**config.mk**
```make
export PLATFORM = asap7
export DESIGN_NAME = time_set_ctrl
export DESIGN_NICKNAME = d
export VERILOG_FILES = /design/src/rtl/watch_pkg.sv /design/src/rtl/time_set_ctrl_btn_autorepeat.sv /design/src/rtl/time_set_ctrl.sv
export SDC_FILE = /design/constraint.sdc
export NUM_CORES = 1
export LEC_CHECK = 0
export BUFFER_PORTS_ARGS = -buffer_cell BUFx2_ASAP7_75t_R
export CAP_MARGIN = 10
export CORE_MARGIN = 1
export CORE_UTILIZATION = 50
export CORNER = BC
export DETAILED_ROUTE_END_ITERATION = 7
export PLACE_DENSITY = 0.72
export REMOVE_ABC_BUFFERS = 1
export SLEW_MARGIN = 10
export SYNTH_ARGS = -nofsm -noshare
export SYNTH_HDL_FRONTEND = slang
export SYNTH_SLANG_ARGS = --single-unit
export TNS_END_PERCENT = 10
```
**constraint.sdc**
```tcl
# times in ps, capacitances in fF
create_clock -name clk -period 349 [get_ports clk]
set_clock_uncertainty 20 [all_clocks]
set_input_delay 52.35 -clock clk [delete_from_list [all_inputs] [get_ports clk]]
set_output_delay 52.35 -clock clk [all_outputs]
set_load 0.5 [all_outputs]
```
**src/rtl/watch_pkg.sv**
```systemverilog
// Shared watch types: time-set FSM states and two-digit BCD increment helpers.
package watch_pkg;

  typedef enum logic [1:0] {
    IDLE   = 2'b00,
    EDIT_H = 2'b01,
    EDIT_M = 2'b10,
    COMMIT = 2'b11
  } state_t;

  // Hours wrap 23 -> 00; units roll into tens otherwise.
  function automatic logic [7:0] bcd_inc_hour(input logic [3:0] dez, input logic [3:0] uni);
    if (dez == 4'd2 && uni == 4'd3) return 8'h00;
    else if (uni == 4'd9)           return {dez + 4'd1, 4'd0};
    else                            return {dez, uni + 4'd1};
  endfunction

  function automatic logic [7:0] bcd_inc_min(input logic [3:0] dez, input logic [3:0] uni);
    if (uni == 4'd9) begin
      if (dez == 4'd5) return 8'h00;
      else             return {dez + 4'd1, 4'd0};
    end
    else return {dez, uni + 4'd1};
  endfunction

endpackage

```
**src/rtl/time_set_ctrl_btn_autorepeat.sv**
```systemverilog
// Rising-edge detector with hold-to-repeat: a step on the press, then after
// REPEAT_DELAY held cycles one step every REPEAT_RATE cycles until release.
module btn_autorepeat #(
  parameter int REPEAT_DELAY = 500,
  parameter int REPEAT_RATE  = 100
) (
  input  logic clk,
  input  logic reset,
  input  logic btn,
  output logic rise,
  output logic step
);

  localparam int CW = $clog2(REPEAT_DELAY + 1);

  logic          prev;
  logic [CW-1:0] hold;

  assign rise = btn & ~prev;
  assign step = rise | (btn & prev & (hold == CW'(REPEAT_DELAY)));

  // hold counts cycles since the press; after each repeat it is pulled back
  // so the next match lands REPEAT_RATE cycles later.
  always_ff @(posedge clk or negedge reset) begin
    if (!reset) begin
      prev <= 1'b0;
      hold <= '0;
    end else begin
      prev <= btn;
      if (!btn)                             hold <= '0;
      else if (rise)                        hold <= CW'(1);
      else if (hold == CW'(REPEAT_DELAY))   hold <= CW'(REPEAT_DELAY - REPEAT_RATE + 1);
      else                                  hold <= hold + CW'(1);
    end
  end

endmodule

```
**src/rtl/time_set_ctrl.sv**
```systemverilog
// Watch time-setting controller: hour then minute editing with blink mask,
// inactivity timeout and a one-cycle load of HH:MM:00 into the clock counter.
module time_set_ctrl
  import watch_pkg::*;
#(
  parameter int REPEAT_DELAY = 500,
  parameter int REPEAT_RATE  = 100,
  parameter int BLINK_HALF   = 250,
  parameter int TIMEOUT      = 5000
) (
  input  logic       clk,
  input  logic       reset,
  input  logic       en,
  input  logic       btn_set,
  input  logic       btn_inc,
  input  logic       btn_cancel,
  input  logic [3:0] cur_h_dez,
  input  logic [3:0] cur_h_uni,
  input  logic [3:0] cur_m_dez,
  input  logic [3:0] cur_m_uni,
  output logic       edit_active,
  output logic       blank_h,
  output logic       blank_m,
  output logic [3:0] edt_h_dez,
  output logic [3:0] edt_h_uni,
  output logic [3:0] edt_m_dez,
  output logic [3:0] edt_m_uni,
  output logic       load
);

  localparam int TW = (TIMEOUT > 1)    ? $clog2(TIMEOUT)    : 1;
  localparam int BW = (BLINK_HALF > 1) ? $clog2(BLINK_HALF) : 1;

  state_t        state, next_state;
  logic          prev_set, prev_cancel;
  logic          set_rise, cancel_rise, inc_rise, inc_step;
  logic          any_edge, timed_out, edit_state, entering;
  logic          snapshot, inc_hour, inc_min;
  logic [TW-1:0] tout_cnt;
  logic [BW-1:0] blink_cnt;
  logic          blink_off;

  assign set_rise    = btn_set & ~prev_set;
  assign cancel_rise = btn_cancel & ~prev_cancel;

  btn_autorepeat #(
    .REPEAT_DELAY (REPEAT_DELAY),
    .REPEAT_RATE  (REPEAT_RATE)
  ) u_inc (
    .clk   (clk),
    .reset (reset),
    .btn   (btn_inc),
    .rise  (inc_rise),
    .step  (inc_step)
  );

  assign any_edge   = set_rise | inc_rise | cancel_rise;
  assign timed_out  = ~any_edge & (tout_cnt == TW'(TIMEOUT - 1));
  assign edit_state = (state == EDIT_H) | (state == EDIT_M);

  // Per-cycle priority: abort (cancel/en/timeout) > set > inc step.
  always_comb begin
    next_state = state;
    snapshot   = 1'b0;
    inc_hour   = 1'b0;
    inc_min    = 1'b0;
    case (state)
      IDLE: begin
        if (set_rise & en & ~cancel_rise) begin
          next_state = EDIT_H;
          snapshot   = 1'b1;
        end
      end
      EDIT_H: begin
        if (cancel_rise | ~en | timed_out) next_state = IDLE;
        else if (set_rise)                 next_state = EDIT_M;
        else if (inc_step)                 inc_hour   = 1'b1;
      end
      EDIT_M: begin
        if (cancel_rise | ~en | timed_out) next_state = IDLE;
        else if (set_rise)                 next_state = COMMIT;
        else if (inc_step)                 inc_min    = 1'b1;
      end
      COMMIT:  next_state = IDLE;
      default: next_state = IDLE;
    endcase
  end

  assign entering = (next_state != state) & ((next_state == EDIT_H) | (next_state == EDIT_M));

  always_ff @(posedge clk or negedge reset) begin
    if (!reset) begin
      state       <= IDLE;
      prev_set    <= 1'b0;
      prev_cancel <= 1'b0;
    end else begin
      state       <= next_state;
      prev_set    <= btn_set;
      prev_cancel <= btn_cancel;
    end
  end

  // The buffer keeps its contents on abort; only reset or a new entry replaces it.
  always_ff @(posedge clk or negedge reset) begin
    if (!reset) begin
      {edt_h_dez, edt_h_uni, edt_m_dez, edt_m_uni} <= 16'h0000;
    end else if (snapshot) begin
      {edt_h_dez, edt_h_uni, edt_m_dez, edt_m_uni} <= {cur_h_dez, cur_h_uni, cur_m_dez, cur_m_uni};
    end else if (inc_hour) begin
      {edt_h_dez, edt_h_uni} <= bcd_inc_hour(edt_h_dez, edt_h_uni);
    end else if (inc_min) begin
      {edt_m_dez, edt_m_uni} <= bcd_inc_min(edt_m_dez, edt_m_uni);
    end
  end

  always_ff @(posedge clk or negedge reset) begin
    if (!reset)                              tout_cnt <= '0;
    else if (entering | any_edge | ~edit_state) tout_cnt <= '0;
    else                                     tout_cnt <= tout_cnt + TW'(1);
  end

  // Restarting in the "on" phase makes a freshly changed value visible at once.
  always_ff @(posedge clk or negedge reset) begin
    if (!reset) begin
      blink_cnt <= '0;
      blink_off <= 1'b0;
    end else if (entering | inc_hour | inc_min | ~edit_state) begin
      blink_cnt <= '0;
      blink_off <= 1'b0;
    end else if (blink_cnt == BW'(BLINK_HALF - 1)) begin
      blink_cnt <= '0;
      blink_off <= ~blink_off;
    end else begin
      blink_cnt <= blink_cnt + BW'(1);
    end
  end

  assign edit_active = (state != IDLE);
  assign blank_h     = (state == EDIT_H) & blink_off;
  assign blank_m     = (state == EDIT_M) & blink_off;
  assign load        = (state == COMMIT);

endmodule
```
==> results.sh, run 1 <==
export IMPL_end_kind="flop"
export IMPL_drive_gt1_share_pct=31.67
export IMPL_crit_path_top_delay_cell="DFFASRHQNx1"
export IMPL_start_util_pct=51.06
export IMPL_cts_buffers=5
export IMPL_synth_top_area_share_pct=45.28
export IMPL_cp_num_buf_inv=0
export IMPL_report_final_hold_viol_count=0
export IMPL_p_per_area_nw_per_um2=8415
export IMPL_viasPerCell=6.544
export IMPL_fin_tns_setup_ps=0
export IMPL_io_buffers=41
export IMPL_min_path_cells=2
export IMPL_num_vias=3069
export IMPL_avgSynthCellArea_um2=0.1451
export IMPL_holdCritPathClass="in -> reg"
export IMPL_ir_drop_uv=2289
export IMPL_clk_pin_slew_worst_paths_ps=34
export IMPL_worst_path_stages=6
export IMPL_setup_viol=0
export IMPL_drt_total_wl_um=774
export IMPL_synthSimpleGateAreaFrac_pct=31.08
export IMPL_grt_pass1_vias=2881
export IMPL_tightest_slew_ps=167.5
export IMPL_wl_per_cell_um=1.650
export IMPL_synth_area_leaders="DFFASRHQNx1 (45%), NAND2x1 (5.6%), AND3x1 (4.4%)"
export IMPL_synth_top_area_cell="DFFASRHQNx1"
export IMPL_synth_xor_area_share_pct=3.684
export IMPL_path_common_cell="AND4x2"
export IMPL_reg2regPathDepth=6
export IMPL_synth_seq_cells=52
export IMPL_critical_path_top_delay_family="simple AND/OR/NAND/NOR gates"
export IMPL_period_minus_slack_ps=266.6
export IMPL_htree_levels=2
export IMPL_tritoncts="built"
export IMPL_syn_area_um2=43.54
export IMPL_synth_async_sr_flop_share_pct=100.0
export IMPL_power_leakage_nw=24.02
export IMPL_die_area_um2=128.4
export IMPL_grt_pass1_wl_um=1290
export IMPL_fin_crit_sh_pct=76.40
export IMPL_worstPathArrival_ps=276
export IMPL_pin_count=42
export IMPL_post_cts_resized=0
export IMPL_rsz0062_at_grt="no"
export IMPL_num_antenna_cells=0
export IMPL_synth_cell_type_count=36
export IMPL_place_gp_congestion=0.5466
export IMPL_drt_initial_drc_count=86
export IMPL_path_cells="OR4x1 > OR3x1 > OAI21x1 > AND4x2 > AND4x2 > OA31x2"
export IMPL_fin_nets=422
export IMPL_synth_comb_area_leader="simple AND/OR/NAND/NOR gates"
export IMPL_clockBufferDepth=2
export IMPL_drv_slew=0
export IMPL_synth_compound_area_share_pct=15.14
export IMPL_path_max_fanout=9
export IMPL_grt_max_degree=53
export IMPL_fmaxAchievable_ghz=3.751
export IMPL_cp_required_ps=359
export IMPL_synth_ff_type="DFFASRHQNx1"
export IMPL_overflow=0
export IMPL_chipWidth_um=11.33
export IMPL_slew_headroom_pct=47.66
export IMPL_die_height_um=11.33
export IMPL_ant_nets=0
export IMPL_dp_hpwl_um=579.4
export IMPL_fin_hold_ws_ps=5.602
export IMPL_drcViolationCount=0
export IMPL_core_um2=85.26
export IMPL_netlist_instances=300
export IMPL_yosys_area_share_adder_pct=0
export IMPL_critPathMaxStageDelay_ps=57
export IMPL_status="finished clean"
export IMPL_first_pass_iters=4
export IMPL_yosysSeqAreaShare_pct=45.28
export IMPL_root_buffer="BUFx2"
export IMPL_clock_latency_ps=42
export IMPL_crit_path_start_kind="flop"
export IMPL_maxCapViolCount=0
export IMPL_grtUsageTotal_pct=7.676
export IMPL_yosys_warnings=1
export IMPL_synthToLayoutAreaGrowth_pct=18.29
export IMPL_cts_sinks=52
export IMPL_fp_row_count=34
export IMPL_critPathKind="reg -> reg"
layout by cell type (no fill, tap or decap), types with 5 or more instances in the layout:
cell,netlist,routed
AND4x2,5,5
OR2x2,12,12
TIEHIx1,1,52
AND2x2,20,20
OA21x2,5,5
OR4x1,5,5
BUFx2,5,55
INVx1,30,30
AO21x1,9,9
NOR2x1,10,10
DFFASRHQNx1,52,52
AO32x1,7,7
OAI21x1,12,12
OA211x2,5,5
OR3x1,19,19
AND3x1,22,22
AOI21x1,5,5
AND4x1,8,8
NAND2x1,28,28
XOR2x2,8,8
power breakdown:
group	leakage [nW]	switching, mW	internal, mW	total [mW]
clock	0.571	0.0699	0.0472	0.117
sequential	5.52	0.0245	0.169	0.194
combinational	17.9	0.0621	0.0603	0.122
sequential cells by signal, summed over array words and instances (netlist names):
name / count
edt_m_dez: 4
edt_h_uni: 4
prev_set: 1
edt_h_dez: 4
edt_m_uni: 4
u_inc.hold: 9
state: 2
tout_cnt: 13
prev_cancel: 1
blink_cnt: 8
blink_off: 1
u_inc.prev: 1
cells by family (layout without fill, tap and decap cells):
| logic type | count (synthesis) | after routing |
|---|---|---|
| buf+inv | 39 | 89 |
| flops | 52 | 52 |
| compound gates | 54 | 54 |
| simple gates | 144 | 144 |
| xor+xnor | 10 | 10 |
| other cells | 1 | 52 |
Yosys cell counts, types with 2 or more instances:
master       number
AOI21x1           5
BUFx2             5
OA211x2           5
OA21x2            5
OA22x2            2
AO21x1            9
AND3x1           22
NAND2x1          28
AO221x1           2
AO31x2            2
AND2x2           20
XOR2x2            8
OAI21x1          12
OR4x1             5
AOI211x1          2
OR3x1            19
OR5x1             4
OR3x2             4
NOR2x1           10
AND5x1            4
BUFx3             2
XNOR2x2           2
AND4x1            8
DFFASRHQNx1      52
OR2x2            12
AOI22x1           2
AO32x1            7
INVx1            30
AND4x2            5
area by class of cell:
cell class / instances / area, um2
clock inverters: 1 / 0.07290
well taps: 68 / 1.983
multi-input cells: 208 / 21.72
repair buffers: 50 / 3.645
fillers: 496 / 33.77
flip-flops and latches: 52 / 19.71
clock buffers: 7 / 0.7144
inverters: 31 / 1.371
tie cells: 52 / 2.274
repair_timing:
action                    in CTS  in global routing
hold endpoints to repair       3                  4
hold buffers                   5                  4
setup buffers                  0                  0
per-stage QoR:
stage               setup WS, ps  util (%)  area (um2)  instances  power, mW
floorplan                  94.47         -       45.08        343     0.2813
global placement           77.67     58.70       50.05        452     0.3178
detailed placement         72.77     58.70       50.05        452     0.3192
CTS                        81.95     60.05       51.21        465     0.4349
global route               75.22     60.40       51.50        469     0.4514
finish                     82.37     60.40       51.50        469     0.4334
per-layer routing:
metal	part of all wire [%]	GRT usage (%)	vias up	wire length [um]
M1	-	-	1202	-
M2	40	18.10	1711	311
M3	49	15.35	139	376
M4	8.9	2.473	17	69
M5	1.9	1.632	0	15
M6	0	0	0	0
M7	0	0	-	0
path summary, 6_finish.rpt:
kind	from	endpoint	slack [ps]
setup / recovery	u_inc.hold[6]	edt_h_uni[2]	82
hold / removal	cur_h_uni[0]	edt_h_uni[0]	6
setup reg to reg	u_inc.hold[6]	edt_h_uni[2]	82
hold reg to reg	u_inc.hold[5]	u_inc.hold[5]	32
max in group asynchronous	reset	u_inc.hold[8]	256
min in group asynchronous	reset	edt_h_dez[0]	17
No activity file was read; power rests on OpenSTA's default activity.
==> inputs of run 2 (changes only) <==
--- a/config.mk
+++ b/config.mk
@@ -5,13 +5,14 @@
 export SDC_FILE = /design/constraint.sdc
 export NUM_CORES = 1
 export LEC_CHECK = 0
+export ABC_AREA = 1
 export BUFFER_PORTS_ARGS = -buffer_cell BUFx2_ASAP7_75t_R
 export CAP_MARGIN = 10
 export CORE_MARGIN = 1
 export CORE_UTILIZATION = 50
 export CORNER = BC
 export DETAILED_ROUTE_END_ITERATION = 7
-export PLACE_DENSITY = 0.72
+export PLACE_DENSITY = 0.71
 export REMOVE_ABC_BUFFERS = 1
 export SLEW_MARGIN = 10
 export SYNTH_ARGS = -nofsm -noshare
==> constraint.sdc (replaced) <==
# times in ps, capacitances in fF
create_clock -name clk -period 250 [get_ports clk]
set_clock_uncertainty 20 [all_clocks]
set_input_delay 37.5 -clock clk [delete_from_list [all_inputs] [get_ports clk]]
set_output_delay 37.5 -clock clk [all_outputs]
set_load 0.5 [all_outputs]
==> run 2 against run 1 <==
Area after synthesis increased by 13%. Count of clock-buffer cells in the layout decreased by 2. Synthesized cell count increased by 24%. Largest power group is now combinational logic. Utilization increased by 1.4 points. Setup slack got worse by 71 ps. Cell count increased by 22%. Cell area increased by 15%. Via count increased by 13%. Sequential share of layout area decreased by 5.0 points. Die area increased by 11%. Clock power increased by 27%.
==> results.sh, run 2 <==
export IMPL_status="finished clean"
export IMPL_clockBufferDepth=2
export IMPL_cts_sinks=52
export IMPL_place_gp_congestion=0.5930
export IMPL_hold_end="edt_m_dez[2]"
export IMPL_layout_commonest_cell="BUFx2"
export IMPL_grt_max_degree=28
export IMPL_period_minus_slack_ps=238.8
export IMPL_synth_top_area_cell="DFFASRHQNx1"
export IMPL_slew_headroom_pct=70.68
export IMPL_path_cells="NOR2x1 > AND2x2 > NAND2x1 > NOR2x1 > AOI21x1 > NAND2x1 > OAI21x1 > BUFx3 > NAND3x1 > NAND2x1"
export IMPL_r2r_setup_slack_ps=11
export IMPL_tritoncts="built"
export IMPL_clock_latency_ps=45
export IMPL_first_pass_iters=3
export IMPL_p_sw_mw=0.3100
export IMPL_grt_pass1_vias=3238
export IMPL_yosysMostFrequentCell="INVx1"
export IMPL_largest_reg_flops=13
export IMPL_path_common_cell="NAND2x1"
export IMPL_end_kind="flop"
export IMPL_reg2regPathDepth=10
export IMPL_die_area_um2=142.6
export IMPL_p_sw_share_pct=41.83
export IMPL_r2r_end="edt_m_dez[0]"
export IMPL_crit_path_top_delay_cell="DFFASRHQNx1"
export IMPL_synth_top_area_share_pct=39.89
export IMPL_fp_row_count=36
export IMPL_synth_async_sr_flop_share_pct=100.0
export IMPL_report_final_hold_viol_count=0
export IMPL_syn_area_um2=49.41
export IMPL_die_height_um=11.94
export IMPL_synth_area_leaders="DFFASRHQNx1 (40%), NAND2x1 (7.8%), OAI21x1 (5.9%)"
export IMPL_fin_crit_sh_pct=95.52
export IMPL_setup_viol=0
export IMPL_placed_area_um2=56.92
export IMPL_maxCapViolCount=0
export IMPL_p_int_mw=0.4311
export IMPL_dp_hpwl_um=665.8
export IMPL_yosysSeqAreaShare_pct=39.89
export IMPL_yosys_area_share_adder_pct=0
export IMPL_fin_nets=520
export IMPL_layout_cells_non_filler=571
export IMPL_pwr_share_clk_pct=20.1
export IMPL_drt_initial_drc_count=68
export IMPL_critPathMaxStageDelay_ps=54
export IMPL_viasPerCell=6.053
export IMPL_worstHoldStart="cur_m_dez[2]"
export IMPL_ctsHoldBuffers=20
export IMPL_root_buffer="BUFx2"
export IMPL_synth_comb_area_leader="simple AND/OR/NAND/NOR gates"
export IMPL_min_path_cells=4
export IMPL_synthToLayoutAreaGrowth_pct=20.03
export IMPL_regToRegStartpoint="tout_cnt[0]"
export IMPL_synth_compound_area_share_pct=14.58
export IMPL_setup_ws_ps=11.21
export IMPL_ir_drop_uv=5596
export IMPL_rsz0062_at_grt="no"
export IMPL_crit_path_start_kind="flop"
export IMPL_yosys_warnings=1
export IMPL_pin_count=42
export IMPL_overflow=0
export IMPL_synth_xor_area_share_pct=4.220
export IMPL_clk_pin_slew_worst_paths_ps=38
export IMPL_fmaxAchievable_ghz=4.188
export IMPL_synth_seq_cells=52
export IMPL_wl_per_cell_um=1.476
export IMPL_grt_pass1_wl_um=1394
export IMPL_drcViolationCount=0
export IMPL_power_leakage_nw=28.54
export IMPL_fin_tns_setup_ps=0
export IMPL_synthSimpleGateAreaFrac_pct=33.73
export IMPL_ant_nets=0
export IMPL_chipWidth_um=11.94
export IMPL_num_antenna_cells=0
export IMPL_cp_required_ps=260
export IMPL_avgSynthCellArea_um2=0.1325
export IMPL_cts_buffers=5
export IMPL_tightest_slew_ps=93.82
export IMPL_cts_setup_buffers=0
export IMPL_worstPathArrival_ps=249
export IMPL_regMostFlops="tout_cnt"
export IMPL_finish_instance_area_um2=59.31
export IMPL_num_vias=3456
export IMPL_synth_ff_type="DFFASRHQNx1"
export IMPL_placed_cells=539
export IMPL_dpl_worst_slack_ps=15.12
export IMPL_io_buffers=41
export IMPL_start_util_pct=51.44
export IMPL_p_per_area_nw_per_um2=12500
export IMPL_seq_power_share_pct=38.4
export IMPL_drt_total_wl_um=843
export IMPL_netlist_instances=373
export IMPL_htree_levels=2
export IMPL_critPathKind="reg -> reg"
export IMPL_drive_gt1_share_pct=26.05
export IMPL_synth_cell_type_count=29
export IMPL_mostFrequentLayoutCells="BUFx2 (70), INVx1 (64), DFFASRHQNx1 (52), TIEHIx1 (52), NAND2x1 (44)"
export IMPL_path_max_fanout=10
export IMPL_post_cts_resized=0
export IMPL_core_um2=96.05
export IMPL_synth_top_cells_by_count="INVx1 (64), DFFASRHQNx1 (52), NAND2x1 (44), AND3x1 (33), NOR2x1 (32)"
export IMPL_drv_slew=0
export IMPL_combPwrFrac_pct=41.4
export IMPL_reg_top3="tout_cnt x13, u_inc.hold x9, blink_cnt x8"
export IMPL_grtUsageTotal_pct=7.456
export IMPL_holdCritPathClass="in -> reg"
export IMPL_fin_hold_ws_ps=1.729
[run 2: cell families after synthesis]
logic type	after synthesis
AOI/OAI and AO/OA	66
xor gates and xnor gates	13
buffers and inverters	74
DFF	52
other	1
and+or+nand+nor	167
[run 2: final cells by class]
cell class	count	area [um2]
Fill cell	524	36.74
Timing Repair Buffer	74	5.584
Tap cell	72	2.100
Clock buffer	5	0.3645
Inverter	67	3.047
Multi-Input combinational cell	246	25.95
Sequential cell	52	19.71
Clock inverter	3	0.2770
Tie cell	52	2.274
[run 2: routing by layer]
| metal | global-route usage, % | wire (um) | vias up |
|---|---|---|---|
| M7 | 0 | 0 | - |
| M6 | 0 | 0 | 0 |
| M5 | 1.965 | 21 | 0 |
| M4 | 1.984 | 75 | 23 |
| M3 | 15.50 | 413 | 144 |
| M2 | 16.96 | 333 | 1897 |
| M1 | - | - | 1392 |
[run 2: worst max path at each step]
stage,startpoint,end
4_1_cts,tout_cnt[0],edt_m_dez[0]
3_5_place_dp,btn_set,edt_m_uni[1]
5_1_grt,tout_cnt[0],edt_m_dez[0]
3_3_place_gp,btn_set,edt_m_uni[3]
6_report,tout_cnt[0],edt_m_dez[0]
2_1_floorplan,state[1],edt_h_dez[1]
[run 2: worst max-delay path, delay by kind of cell, from the launching register on]
family / cells / cell delay, ps
and+or+nand+nor: 7 / 98
DFF: 1 / 54
AOI/OAI and AO/OA: 2 / 25
buffers and inverters: 1 / 24
[run 2: through the flow]
step | power [mW] | util (%)
finish | 0.7411 | 61.75
detailed placement | 0.5911 | 59.26
floorplan | 0.5160 | -
global route | 0.7683 | 61.75
global placement | 0.5889 | 59.26
CTS | 0.7426 | 61.45
[run 2: power by group through the flow]
stage / logic, mW / registers (mW) / clock network, mW
after global placement: 0.298 / 0.291 / 0
after global routing: 0.322 / 0.287 / 0.159
after CTS: 0.307 / 0.285 / 0.151
after floorplan: 0.229 / 0.287 / 0
after detailed placement: 0.299 / 0.292 / 0
final: 0.307 / 0.285 / 0.149
==> inputs of run 3 (changes only) <==
--- a/config.mk
+++ b/config.mk
@@ -5,14 +5,14 @@
 export SDC_FILE = /design/constraint.sdc
 export NUM_CORES = 1
 export LEC_CHECK = 0
-export ABC_AREA = 1
+export ABC_AREA = 0
 export BUFFER_PORTS_ARGS = -buffer_cell BUFx2_ASAP7_75t_R
 export CAP_MARGIN = 10
 export CORE_MARGIN = 1
 export CORE_UTILIZATION = 50
 export CORNER = BC
 export DETAILED_ROUTE_END_ITERATION = 7
-export PLACE_DENSITY = 0.71
+export PLACE_DENSITY = 0.72
 export REMOVE_ABC_BUFFERS = 1
 export SLEW_MARGIN = 10
 export SYNTH_ARGS = -nofsm -noshare
==> run 3 against run 2 <==
Die area is 9.9% lower. Fmax is 2.9% lower. First-iteration DRC count is 38% higher. Combinational power is 34% lower. Count of clock-buffer cells in the layout stayed put. Non-clock buffer count is 23 higher. Highest routed layer unchanged. Clock power is 22% lower. Global-route usage is 0.79 points higher. Sequential power is 8.4% lower. Hold slack better by 0.84 ps. Largest cell class unchanged.
==> results.sh, run 3 (synthesis gave the netlist of run 1 again) <==
export IMPL_finish_instance_area_um2=55.23
export IMPL_fp_row_count=34
export IMPL_p_per_area_nw_per_um2=10500
export IMPL_holdCritPathClass="in -> reg"
export IMPL_reg2regPathDepth=6
export IMPL_grt_max_degree=53
export IMPL_drt_total_wl_um=835
export IMPL_io_buffers=41
export IMPL_min_path_cells=3
export IMPL_total_power_mw=0.5802
export IMPL_worstHoldStart="btn_inc"
export IMPL_grt_pass1_wl_um=1371
export IMPL_regMostFlops="tout_cnt"
export IMPL_layout_cells_non_filler=514
export IMPL_tightest_slew_ps=176.1
export IMPL_crit_path_top_delay_cell="DFFASRHQNx1"
export IMPL_clk_pin_slew_worst_paths_ps=30
export IMPL_end_kind="flop"
export IMPL_multi_input_area_um2=21.87
export IMPL_period_minus_slack_ps=245.8
export IMPL_clockBufferDepth=2
export IMPL_critPathMaxStageDelay_ps=47
export IMPL_fin_nets=470
export IMPL_final_util_pct=64.77
export IMPL_clock_latency_ps=41
export IMPL_num_vias=3345
export IMPL_r2r_end="edt_h_uni[0]"
export IMPL_status="finished clean"
export IMPL_drcViolationCount=0
export IMPL_drv_slew=0
export IMPL_report_final_hold_viol_count=0
export IMPL_maxCapViolCount=0
export IMPL_drt_initial_drc_count=94
export IMPL_slew_headroom_pct=44.96
export IMPL_fillers=482
export IMPL_regToRegStartpoint="tout_cnt[7]"
export IMPL_htree_levels=2
export IMPL_cp_required_ps=269
export IMPL_chipWidth_um=11.33
export IMPL_ir_drop_uv=3316
export IMPL_viasPerCell=6.508
export IMPL_critPathKind="reg -> reg"
export IMPL_layout_commonest_cell="BUFx2"
export IMPL_pin_count=42
export IMPL_start_util_pct=51.06
export IMPL_grtUsageTotal_pct=8.246
export IMPL_die_height_um=11.33
export IMPL_path_max_fanout=9
export IMPL_place_gp_congestion=0.5677
export IMPL_hold_end="u_inc.hold[0]"
export IMPL_setup_ws_ps=4.190
export IMPL_cts_buffers=5
export IMPL_grt_pass1_vias=3019
export IMPL_die_area_um2=128.4
export IMPL_worstPathArrival_ps=264
export IMPL_register_area_um2=19.71
export IMPL_crit_path_start_kind="flop"
export IMPL_wl_per_cell_um=1.625
export IMPL_num_antenna_cells=0
export IMPL_cts_sinks=52
export IMPL_placed_area_um2=52.53
export IMPL_power_leakage_nw=28.48
export IMPL_fmaxAchievable_ghz=4.068
export IMPL_largest_reg_flops=13
export IMPL_path_cells="OR3x1 > OR4x1 > OR5x1 > AND4x2 > OR3x1 > OA211x2"
export IMPL_rsz0062_at_grt="yes"
export IMPL_root_buffer="BUFx2"
export IMPL_first_pass_iters=3
export IMPL_overflow=0
export IMPL_core_um2=85.26
export IMPL_fin_crit_sh_pct=98.32
export IMPL_post_cts_resized=0
export IMPL_path_common_cell="OR3x1"
export IMPL_fin_tns_setup_ps=0
export IMPL_drive_gt1_share_pct=38.34
export IMPL_ant_nets=0
export IMPL_synthToLayoutAreaGrowth_pct=26.86
export IMPL_dpl_worst_slack_ps=-1.026
export IMPL_fin_hold_ws_ps=2.571
export IMPL_tritoncts="built"
export IMPL_setup_viol=0
export IMPL_mostFrequentLayoutCells="BUFx2 (70), DFFASRHQNx1 (52), TIEHIx1 (52), INVx1 (30), BUFx3 (30)"
export IMPL_r2r_setup_slack_ps=4
export IMPL_reg_top3="tout_cnt x13, u_inc.hold x9, blink_cnt x8"
export IMPL_placed_cells=479
export IMPL_dp_hpwl_um=618.4
run 3: cell count changes in the layout (fill, tap and decap cells not counted), sizes merged, moves of 7 or more:
cell	before	now
NAND2	47	28
AO32	0	7
NAND3	17	0
BUF	79	102
AND4	5	13
OR2	1	13
INV	70	31
AO21	19	9
AND3	33	22
OR3	0	23
OAI21	25	12
NOR2	35	10
run 3: routing by layer:
metal / vias to the layer above / routed length, um / track usage (%)
M1: 1298 / - / -
M2: 1836 / 319 / 19.72
M3: 195 / 405 / 16.26
M4: 16 / 92 / 2.634
M5: 0 / 17 / 1.799
M6: 0 / 0 / 0
M7: - / 0 / 0
run 3: worst max path at each step:
stage / from / end / slack, ps / depth (start not counted)
after detailed placement: u_inc.hold[4] / edt_h_dez[2] / -1 / 7
after CTS: tout_cnt[0] / blink_cnt[6] / 0.3 / 5
after floorplan: tout_cnt[1] / tout_cnt[11] / -5 / 6
after global routing: tout_cnt[9] / blink_cnt[6] / -3 / 6
after global placement: btn_set / blink_cnt[5] / 2 / 7
final: tout_cnt[7] / edt_h_uni[0] / 4 / 6
run 3: timing repair:
item	CTS	global route
hold buffers	23	1
endpoints found under the setup margin	10	16
setup buffers	2	3
pin swaps	2	2
cloned	0	1
hold endpoints to repair	17	1
run 3: power breakdown:
group | total, mW | switching, mW | leakage, nW | internal [mW]
sequential | 0.261 | 0.0244 | 5.52 | 0.236
clock | 0.116 | 0.0881 | 0.217 | 0.0275
combinational | 0.204 | 0.102 | 22.7 | 0.102
total | 0.580 | 0.214 | 28.5 | 0.366
run 3: final cells by class:
type | count | area share (%)
tie cells | 52 | 4.118
multi-input cells | 209 | 39.60
clock buffers | 5 | 0.6600
repair buffers | 97 | 13.86
well taps | 68 | 3.590
inverters | 31 | 2.482
flip-flops and latches | 52 | 35.69
run 3: critical path: cells and delay by family, from the launching register on:
family | cells | cell delay [ps]
AO/OA/AOI/OAI | 1 | 26
flip-flops | 1 | 47
AND/OR/NAND/NOR | 5 | 148
